## src/rtl/toggle_handshake_responder_if.sv

```systemverilog
// Link bundle for the toggle request/acknowledge receiver: toggle side plus local valid/ready side.
// slave = responder view, master = sender/consumer view.
interface toggle_handshake_responder_if #(
  parameter int unsigned WIDTH = 8
);
  logic             req_tgl;
  logic [WIDTH-1:0] req_data;
  logic             ack_tgl;
  logic             out_valid;
  logic [WIDTH-1:0] out_data;
  logic             out_ready;

  modport slave (
    input  req_tgl,
    input  req_data,
    input  out_ready,
    output ack_tgl,
    output out_valid,
    output out_data
  );

  modport master (
    output req_tgl,
    output req_data,
    output out_ready,
    input  ack_tgl,
    input  out_valid,
    input  out_data
  );
endinterface

```

## src/rtl/toggle_handshake_responder.sv

```systemverilog
// Two-phase toggle receiver: captures each req_tgl flip, hands the word out over valid/ready,
// then flips ack_tgl. Define TOGGLE_RESP_SYNC_EN to add a 2-flop synchronizer on req_tgl.
module toggle_handshake_responder #(
  parameter int unsigned WIDTH     = 8,
  parameter int unsigned CNT_WIDTH = 8
) (
  input  logic                          clk,
  input  logic                          rst,
  toggle_handshake_responder_if.slave   link,
  output logic [CNT_WIDTH-1:0]          evt_count,
  output logic                          overrun
);

  typedef enum logic [1:0] {StIdle, StHold, StAck} state_e;

  state_e               state_q, state_d;
  logic                 req_s;
  logic                 req_prev_q, req_prev_d;
  logic                 out_valid_q, out_valid_d;
  logic [WIDTH-1:0]     out_data_q, out_data_d;
  logic                 ack_q, ack_d;
  logic [CNT_WIDTH-1:0] cnt_q, cnt_d;
  logic                 overrun_q, overrun_d;
  logic                 change;

`ifdef TOGGLE_RESP_SYNC_EN
  logic [1:0] sync_q;

  always_ff @(posedge clk) begin
    if (rst) begin
      sync_q <= '0;
    end else begin
      sync_q <= {sync_q[0], link.req_tgl};
    end
  end

  assign req_s = sync_q[1];
`else
  assign req_s = link.req_tgl;
`endif

  // A pending flip stays visible here until IDLE accepts it, so overruns are not lost.
  assign change = req_s ^ req_prev_q;

  always_ff @(posedge clk) begin
    if (rst) begin
      state_q     <= StIdle;
      req_prev_q  <= 1'b0;
      out_valid_q <= 1'b0;
      out_data_q  <= '0;
      ack_q       <= 1'b0;
      cnt_q       <= '0;
      overrun_q   <= 1'b0;
    end else begin
      state_q     <= state_d;
      req_prev_q  <= req_prev_d;
      out_valid_q <= out_valid_d;
      out_data_q  <= out_data_d;
      ack_q       <= ack_d;
      cnt_q       <= cnt_d;
      overrun_q   <= overrun_d;
    end
  end

  always_comb begin
    state_d     = state_q;
    req_prev_d  = req_prev_q;
    out_valid_d = out_valid_q;
    out_data_d  = out_data_q;
    ack_d       = ack_q;
    cnt_d       = cnt_q;
    overrun_d   = overrun_q;
    unique case (state_q)
      StIdle: begin
        if (change) begin
          out_data_d  = link.req_data;
          req_prev_d  = req_s;
          out_valid_d = 1'b1;
          state_d     = StHold;
        end
      end
      StHold: begin
        if (change) overrun_d = 1'b1;
        if (out_valid_q && link.out_ready) begin
          out_valid_d = 1'b0;
          state_d     = StAck;
        end
      end
      StAck: begin
        if (change) overrun_d = 1'b1;
        ack_d   = ~ack_q;
        cnt_d   = cnt_q + CNT_WIDTH'(1);
        state_d = StIdle;
      end
      default: state_d = StIdle;
    endcase
  end

  assign link.ack_tgl   = ack_q;
  assign link.out_valid = out_valid_q;
  assign link.out_data  = out_data_q;
  assign evt_count      = cnt_q;
  assign overrun        = overrun_q;

endmodule
```

## src/flat_wrapper.sv

```systemverilog
// flat-port wrapper written by rule: the top's interface ports become plain ports
module toggle_handshake_responder_flat 
#(
  parameter int unsigned WIDTH     = 8,
  parameter int unsigned CNT_WIDTH = 8
)
  (clk, rst, evt_count, overrun, link_req_tgl, link_req_data, link_out_ready, link_ack_tgl, link_out_valid, link_out_data);
  toggle_handshake_responder_if #(.WIDTH(WIDTH)) link_i ();
  input  logic clk;
  input  logic rst;
  output logic [CNT_WIDTH-1:0] evt_count;
  output logic overrun;
  input wire logic [$bits(link_i.req_tgl)-1:0] link_req_tgl;
  input wire logic [$bits(link_i.req_data)-1:0] link_req_data;
  input wire logic [$bits(link_i.out_ready)-1:0] link_out_ready;
  output wire logic [$bits(link_i.ack_tgl)-1:0] link_ack_tgl;
  output wire logic [$bits(link_i.out_valid)-1:0] link_out_valid;
  output wire logic [$bits(link_i.out_data)-1:0] link_out_data;
  assign link_i.req_tgl = link_req_tgl;
  assign link_i.req_data = link_req_data;
  assign link_i.out_ready = link_out_ready;
  assign link_ack_tgl = link_i.ack_tgl;
  assign link_out_valid = link_i.out_valid;
  assign link_out_data = link_i.out_data;
  toggle_handshake_responder #(.WIDTH(WIDTH), .CNT_WIDTH(CNT_WIDTH)) u_core (.clk(clk), .rst(rst), .link(link_i), .evt_count(evt_count), .overrun(overrun));
endmodule
```

## config.mk

```make
export PLATFORM = asap7
export DESIGN_NAME = toggle_handshake_responder_flat
export DESIGN_NICKNAME = d
export VERILOG_FILES = /design/src/rtl/toggle_handshake_responder_if.sv /design/src/rtl/toggle_handshake_responder.sv /design/src/flat_wrapper.sv
export SDC_FILE = /design/constraint.sdc
export NUM_CORES = 1
export LEC_CHECK = 0
export BUFFER_PORTS_ARGS = -buffer_cell BUFx4_ASAP7_75t_R
export CORE_MARGIN = 1
export CORE_UTILIZATION = 35
export CORNER = TC
export DETAILED_ROUTE_END_ITERATION = 16
export HOLD_SLACK_MARGIN = 10.0
export PLACE_DENSITY = 0.55
export SETUP_SLACK_MARGIN = 2.0
export SLEW_MARGIN = 20
export SYNTH_ARGS = -nofsm -noshare
export SYNTH_HDL_FRONTEND = slang
export SYNTH_SLANG_ARGS = --single-unit
```

## constraint.sdc

```tcl
# times in ps, capacitances in fF
create_clock -name clk -period 290 [get_ports clk]
set_clock_uncertainty 20 [all_clocks]
set_input_delay 14.5 -clock clk [delete_from_list [all_inputs] [get_ports clk]]
set_output_delay 14.5 -clock clk [all_outputs]
set_load 0.5 [all_outputs]
```

==> results.cfg, run 1 <==
[clocking]
clock-root-buffer = BUFx2
cts_setup_buffers = 0
cts_resized = 0
cts.htree.levels = 1
cts_buffers = 3
clkTransAtPathRegs_ps = 37
clk_latency_ps = 47
cts_tree = done
hold_buffers = 25
cts_buffer_depth = 2
clock_sinks = 22

[power]
switching_share = 0.274
seq_power_share = 0.529
p_leak_nw = 19.3
ir_worst_vdd_uv = 2900
combPwrFrac = 0.293
clkPwrFrac = 0.178
intPower_mw = 0.151
p_switching_mw = 0.0569
powerDensity_nw_per_um2 = 10100

[cells_and_area]
fin_nets = 182
final_area_sq_um = 20.6
drive_above_1_share = 0.524
diodes = 0
multi_input_area_sq_um = 6.40
register_area_sq_um = 6.42
fillCellCount = 219
syn_to_final_growth_pct = 42.8

[logic_synthesis]
netlist.area_leader.share = 0.444
async_flop_share = 0
yosysWarnings = 1
synth_top_area_cell = DFFHQNx1
synth_nets = 124
syn_inst = 112
synthTopCellsByCount = DFFHQNx1, INVx1, NAND2x1, OA211x2
synth_cell_types = 24
synth_area_per_cell_sq_um = 0.129
mappedNetlistArea_sq_um = 14.4
ys_seq_area_frac = 0.444
synth-seq-cells = 22
synthTopCellsByArea = DFFHQNx1, OA211x2, INVx1
synth_ff_type = DFFHQNx1

[sta]
hold_viol = 0
setup_violations = 0
timing.fmax_mhz = 4160
layout_setup_ws_ps = 49.6
worst-slew-pin-transition_ps = 82.2
maxSlewViolCount = 0
holdWs_ps = 14.8
relSlewSlack = 0.743
finalSetupTns_ps = 0
rsz0062_at_grt = no
min_period_over_period = 0.829
period_needed_ps = 240

[detailed_routing]
drcViolationCount = 0
vias = 1081
viasPerCell = 5.05
drt-initial-drc-count = 19
detail-route-antenna-nets = 0
wl_um = 265
first_pass_iters = 3
wl_per_cell_um = 1.24

[global_route]
busiest_layer = M2
grt_max_degree = 18
grt_pass1_vias = 1164
m4_usage = 0.0186
grt_first_pass_wirelength_um = 463
grt_use_m2 = 0.111
m3_usage = 0.0963
grt.overflow.total = 0
grt_usage = 0.0503

[floorplan]
num_rows = 23
core_sq_um = 39.6
start_util = 0.365
die_w_um = 8.42
dieArea_sq_um = 70.9
fp.dieH_um = 8.42
pin_count = 31

[placed_design]
post-dp-hpwl_um = 194
placed_area_sq_um = 18.6
port_buffers = 30
gp_congestion = 0.492
dp_slack_ps = 56.0

[worst_setup_path]
reg2reg_from = u_core.evt_count[0]$_SDFFE_PP0P_
reg2reg_depth = 4
cp_max_fo = 4
crit_required_ps = 317
timing.rr.end = u_core.evt_count[7]$_SDFFE_PP0P_
end_kind = register
critPathLaunchType = register
crit_type = reg2reg
worstPathArrival_ps = 267
reg2reg_slack_ps = 50

[status]
status = complete, no violations

[job]
maxCapViolCount = 0

[worst_hold_path]
min_path_type = in2reg
min_to = u_core.link.out_data[5]$_SDFFE_PP0P_
hold_path_depth = 4
min_from = link_req_data[5]
cell usage in the layout (no fill, tap or decap), drive strengths merged:
master	n
AND2	5
AND3	5
AND5	4
AO21	7
AOI21	1
BUF	61
DFFHQN	22
INV	24
NAND2	11
NAND3	1
NOR2	3
OA21	3
OA211	10
OR3	5
OR4	2
XNOR2	3
XOR2	1
cells by family after synthesis:
family | count (synthesis) | synth area share
AOI/OAI and AO/OA | 21 | 0.155
xor gates and xnor gates | 4 | 0.0455
buffers and inverters | 29 | 0.112
DFF | 22 | 0.444
and+or+nand+nor | 36 | 0.243
layer usage:
layer,part of all wire,wire length [um]
M7,0,0
M6,0,0
M5,0.038,10
M4,0.068,18
M3,0.46,122
M2,0.43,113
how the worst max path moves through the flow:
stage | slack (ps) | endpoint | depth (start not counted) | from
detailed placement | 56 | u_core.evt_count[7]$_SDFFE_PP0P_ | 4 | u_core.evt_count[0]$_SDFFE_PP0P_
floorplan | 61 | u_core.evt_count[7]$_SDFFE_PP0P_ | 5 | u_core.state_q[1]$_SDFFE_PP0P_
global placement | 57 | u_core.evt_count[7]$_SDFFE_PP0P_ | 4 | u_core.evt_count[0]$_SDFFE_PP0P_
global route | 45 | u_core.evt_count[7]$_SDFFE_PP0P_ | 4 | u_core.evt_count[0]$_SDFFE_PP0P_
finish | 50 | u_core.evt_count[7]$_SDFFE_PP0P_ | 4 | u_core.evt_count[0]$_SDFFE_PP0P_
CTS | 51 | u_core.evt_count[7]$_SDFFE_PP0P_ | 4 | u_core.evt_count[0]$_SDFFE_PP0P_
final cells by class:
cell class              instances  share of cell area
clock buffers                   3              0.0106
flip-flops and latches         22               0.311
repair buffers                 58               0.250
inverters                      24              0.0530
multi-input cells              61               0.310
well taps                      46              0.0651
power by group through the flow:
| stage | sequential, mW | clock [mW] | combinational (mW) |
|---|---|---|---|
| 2_1_floorplan | 0.112 | 0 | 0.0396 |
| 3_3_place_gp | 0.114 | 0 | 0.0550 |
| 3_5_place_dp | 0.114 | 0 | 0.0555 |
| 4_1_cts | 0.110 | 0.0380 | 0.0616 |
| 5_1_grt | 0.110 | 0.0404 | 0.0644 |
| 6_report | 0.110 | 0.0369 | 0.0610 |
through the flow:
| stage | cells | util | power, mW |
|---|---|---|---|
| after global routing | 214 | 0.521 | 0.215 |
| final | 214 | 0.521 | 0.208 |
| after global placement | 186 | 0.469 | 0.169 |
| after detailed placement | 186 | 0.469 | 0.170 |
| after CTS | 214 | 0.521 | 0.210 |
| after floorplan | 112 | - | 0.152 |
registers in the layout (all words and copies together), names as in the netlist:
signal,flops
u_core.req_prev_q,1
u_core.state_q,2
u_core.evt_count,8
u_core.link.out_valid,1
u_core.link.out_data,8
u_core.overrun,1
u_core.link.ack_tgl,1
worst max-delay path: stages (launching register included):
cell	delay [ps]
DFFHQNx1	69
OR3x1	37
OR4x1	48
OR4x1	40
AO21x2	25
(Power assumes the default switching activity.)
==> inputs of run 2 (changes only) <==
clock period = 250 ps   (was 290 ps; I/O delays follow)
==> run 2 against run 1 <==
Compared with the run above:
- critical path depth is the same
- worst hold slack lost 1.4 ps
- utilization grew 1.8 points
- die area is the same
- routed wire length grew 3.4%
- sequential power grew 15%
- fmax grew 1.0%
- register-to-register slack lost 38 ps
- global-route usage grew 0.24 points
- combinational power grew 20%
- first-iteration DRC count shrank 5.3%
- largest cell class unchanged
==> results.cfg, run 2 (synthesis results as in run 1) <==
[cells_and_area]
fin_cells = 223
syn_to_final_growth_pct = 47.8
drive_above_1_share = 0.548
fin_nets = 190
final_cell_mix = BUFx2, BUFx4, INVx1, DFFHQNx1, NAND2x1
diodes = 0
mostFrequentLayoutCell = BUFx2

[detailed_routing]
detail-route-antenna-nets = 0
drcViolationCount = 0
drt-initial-drc-count = 18
viasPerCell = 5.16
first_pass_iters = 4
wl_um = 274
vias = 1150
wl_per_cell_um = 1.23

[clocking]
clock-root-buffer = BUFx2
clkTransAtPathRegs_ps = 38
cts_setup_buffers = 0
cts_buffer_depth = 2
cts.htree.levels = 1
clk_latency_ps = 48
cts_buffers = 3
cts_tree = done
clock_sinks = 22

[sta]
maxSlewViolCount = 0
hold_viol = 0
min_period_over_period = 0.952
setup_violations = 0
finalSetupTns_ps = 0
timing.fmax_mhz = 4200
period_needed_ps = 238
relSlewSlack = 0.734
holdWs_ps = 13.4
rsz0062_at_grt = no
worst-slew-pin-transition_ps = 85.3
layout_setup_ws_ps = 12.0

[floorplan]
pin_count = 31
core_sq_um = 39.6
num_rows = 23
start_util = 0.365
fp.dieH_um = 8.42
die_w_um = 8.42
dieArea_sq_um = 70.9

[power]
intPower_mw = 0.178
switching_share = 0.281
seq_power_share = 0.513
p_switching_mw = 0.0695
p_leak_nw = 20.2
ir_worst_vdd_uv = 3450
powerDensity_nw_per_um2 = 11600
combPwrFrac = 0.296
clkPwrFrac = 0.191

[worst_setup_path]
worstPathArrival_ps = 268
path_delay_family = simple AND/OR/NAND/NOR gates
end_kind = register
cpPeakStageDelay_ps = 70
crit_slowest_cell = DFFHQNx1
critPathBufInv = 0
crit_required_ps = 280
cp.depth = 4
reg2reg_depth = 4
cp_max_fo = 4
reg2reg_slack_ps = 12
cpMostUsedCell = OR4x1
crit_chain = OR3x1, OR4x1, OR4x1, AO21x2
crit_type = reg2reg
critPathLaunchType = register

[global_route]
grt_usage = 0.0527
grt_pass1_vias = 1171
grt_max_degree = 18
grt_first_pass_wirelength_um = 474
grt.overflow.total = 0

[placed_design]
port_buffers = 30
gp_congestion = 0.497
post-dp-hpwl_um = 190
dp_cells = 186
dp_slack_ps = 17.1

[job]
maxCapViolCount = 0

[status]
status = complete, no violations

[worst_hold_path]
hold_path_depth = 4
min_path_type = in2reg
==> run 2: cell types whose count changed in the layout (fill, tap and decap cells not counted) <==
cell,change
BUFx2,+8
BUFx3,-1
BUFx6f,+1
INVx3,+1
==> run 2: timing repair <==
item	CTS	global route
hold buffers	33	0
gates resized for setup	0	0
endpoints found under the hold margin	19	0
==> run 2: final timing paths <==
kind / from / endpoint
worst max-delay path: u_core.evt_count[0]$_SDFFE_PP0P_ / u_core.evt_count[7]$_SDFFE_PP0P_
worst min-delay path: link_req_tgl / u_core.req_prev_q$_SDFFE_PP0P_
worst max register to register: u_core.evt_count[0]$_SDFFE_PP0P_ / u_core.evt_count[7]$_SDFFE_PP0P_
worst min register to register: u_core.evt_count[3]$_SDFFE_PP0P_ / u_core.evt_count[3]$_SDFFE_PP0P_
==> run 2: worst register-to-register path, stage by stage (launching register included) <==
cell	delay, ps
DFFHQNx1	70
OR3x1	37
OR4x1	48
OR4x1	40
AO21x2	25
==> run 2: per-stage QoR <==
step	cell area (sq um)	util	total power, mW
after floorplan	14.4	-	0.176
after global placement	18.6	0.471	0.196
after detailed placement	18.6	0.471	0.196
after CTS	21.3	0.539	0.251
after global routing	21.3	0.539	0.257
final	21.3	0.539	0.248
==> run 2: power by group through the flow <==
stage | logic [mW] | registers (mW) | clock network [mW]
after floorplan | 0.0460 | 0.130 | 0
after global placement | 0.0641 | 0.132 | 0
after detailed placement | 0.0645 | 0.132 | 0
after CTS | 0.0738 | 0.127 | 0.0497
after global routing | 0.0775 | 0.128 | 0.0513
final | 0.0733 | 0.127 | 0.0473
==> run 2: layout make-up <==
class | instances | area, sq um
clock inverter | 1 | 0.0729
timing repair buffer | 66 | 5.79
multi-input combinational | 61 | 6.40
inverter | 24 | 1.09
clock buffer | 3 | 0.219
sequential | 22 | 6.42
fill | 213 | 18.2
tap | 46 | 1.34
==> run 2: routing by layer <==
layer / vias up / GRT usage / wire length [um]
M7: - / 0 / 0
M4: 19 / 0.0198 / 23
M1: 491 / - / -
M2: 593 / 0.109 / 109
M5: 0 / 0.0258 / 14
M3: 47 / 0.105 / 127
M6: 0 / 0 / 0
==> inputs of run 3 (changes only) <==
BUFFER_PORTS_ARGS = not set   (was -buffer_cell BUFx4_ASAP7_75t_R)
DONT_BUFFER_PORTS = 1   (was not set)
PLACE_DENSITY = 0.48   (was 0.55)
SKIP_CTS_REPAIR_TIMING = 1   (was not set)
==> run 3 against run 2 <==
Compared with the run above:
- first-iteration DRC count is 61% higher
- combinational power is 18% lower
- sequential share of layout area is 3.4 points higher
- clock power is 11% lower
- cell area is 10% lower
- critical path type unchanged
- via count is 4.5% lower
- fmax is 0.86% lower
==> results.cfg, run 3 (synthesis results as in run 1) <==
[floorplan]
num_rows = 23
fp.dieH_um = 8.42
die_w_um = 8.42
dieArea_sq_um = 70.9
core_sq_um = 39.6
pin_count = 31
start_util = 0.365

[sta]
layout_setup_ws_ps = 9.97
maxSlewViolCount = 0
finalSetupTns_ps = 0
holdWs_ps = 15.0
rsz0062_at_grt = no
hold_viol = 0
relSlewSlack = 0.727
setup_violations = 0
timing.fmax_mhz = 4170
period_needed_ps = 240
min_period_over_period = 0.960
worst-slew-pin-transition_ps = 87.2

[detailed_routing]
dr_wl_m3_um = 132
wl_m2_um = 108
wl_per_cell_um = 1.38
wl_um = 285
dr_wl_m4_um = 26
vias = 1098
detail-route-antenna-nets = 0
first_pass_iters = 3
viasPerCell = 5.33
drcViolationCount = 0
drt-initial-drc-count = 29

[cells_and_area]
diodes = 0
syn_to_final_growth_pct = 32.7
drive_above_1_share = 0.500
final_area_sq_um = 19.2
utilization = 0.484
fin_nets = 174
final_cell_mix = BUFx2, INVx1, DFFHQNx1, NAND2x1, OA211x2
mostFrequentLayoutCell = BUFx2

[clocking]
cts.htree.levels = 1
clk_latency_ps = 47
cts_buffers = 3
cts_buffer_depth = 2
clkTransAtPathRegs_ps = 36
clock-root-buffer = BUFx2
clock_sinks = 22
cts_tree = done

[placed_design]
dp_slack_ps = 16.1
gp_congestion = 0.490
post-dp-hpwl_um = 182
placed_area_sq_um = 15.5
port_buffers = 0

[worst_hold_path]
min_path_type = in2reg

[power]
combPwrFrac = 0.263
powerDensity_nw_per_um2 = 12000
seq_power_share = 0.553
p_switching_mw = 0.0649
intPower_mw = 0.164
switching_share = 0.283
p_leak_nw = 15.9
ir_worst_vdd_uv = 3240
clkPwrFrac = 0.184

[job]
maxCapViolCount = 0

[worst_setup_path]
cp_max_fo = 4
worstPathArrival_ps = 267
crit_required_ps = 276
end_kind = register
crit_type = reg2reg
critPathLaunchType = register
reg2reg_slack_ps = 10

[global_route]
grt_first_pass_wirelength_um = 393
grt.overflow.total = 0
grt_usage = 0.0453
grt_pass1_vias = 858
grt_max_degree = 21

[status]
status = complete, no violations
[run 3: cell count changes in the layout (fill, tap and decap cells not counted), sizes merged]
cell / before / now
INV: 25 / 24
BUF: 69 / 53
[run 3: cell type report]
class / instances / area (sq um)
fill: 211 / 20.4
sequential: 22 / 6.42
multi-input combinational: 61 / 6.40
timing repair buffer: 50 / 3.69
tap: 46 / 1.34
inverter: 24 / 1.09
clock buffer: 3 / 0.219
[run 3: per-stage QoR]
step	std cells	power, mW
finish	206	0.229
global route	206	0.238
CTS	159	0.218
detailed placement	156	0.178
global placement	156	0.178
floorplan	112	0.176
[run 3: final timing paths]
path | from | endpoint | cells after the start
worst min-delay path | link_req_tgl | u_core.overrun$_SDFFE_PP0P_ | 5
worst min register to register | u_core.evt_count[3]$_SDFFE_PP0P_ | u_core.evt_count[3]$_SDFFE_PP0P_ | 2
worst max-delay path | u_core.evt_count[0]$_SDFFE_PP0P_ | u_core.evt_count[7]$_SDFFE_PP0P_ | 4
worst max register to register | u_core.evt_count[0]$_SDFFE_PP0P_ | u_core.evt_count[7]$_SDFFE_PP0P_ | 4
[run 3: power groups by stage]
stage                     combinational [mW]  sequential, mW  clock [mW]
after floorplan                       0.0460           0.130           0
after global placement                0.0463           0.131           0
after detailed placement              0.0468           0.131           0
after CTS                             0.0470           0.127      0.0441
after global routing                  0.0644           0.127      0.0463
final                                 0.0603           0.127      0.0421
[run 3: critical path: stages (launching register included)]
cell      delay [ps]
DFFHQNx1          69
OR3x1             37
OR4x1             48
OR4x1             40
AO21x2            25
[run 3: layer usage]
layer / up-vias / share of wire / global-route usage
M7: - / 0 / 0
M6: 0 / 0 / 0
M5: 0 / 0.060 / 0.0284
M4: 22 / 0.091 / 0.0234
M3: 55 / 0.46 / 0.0792
M2: 562 / 0.38 / 0.0950
M1: 459 / - / -
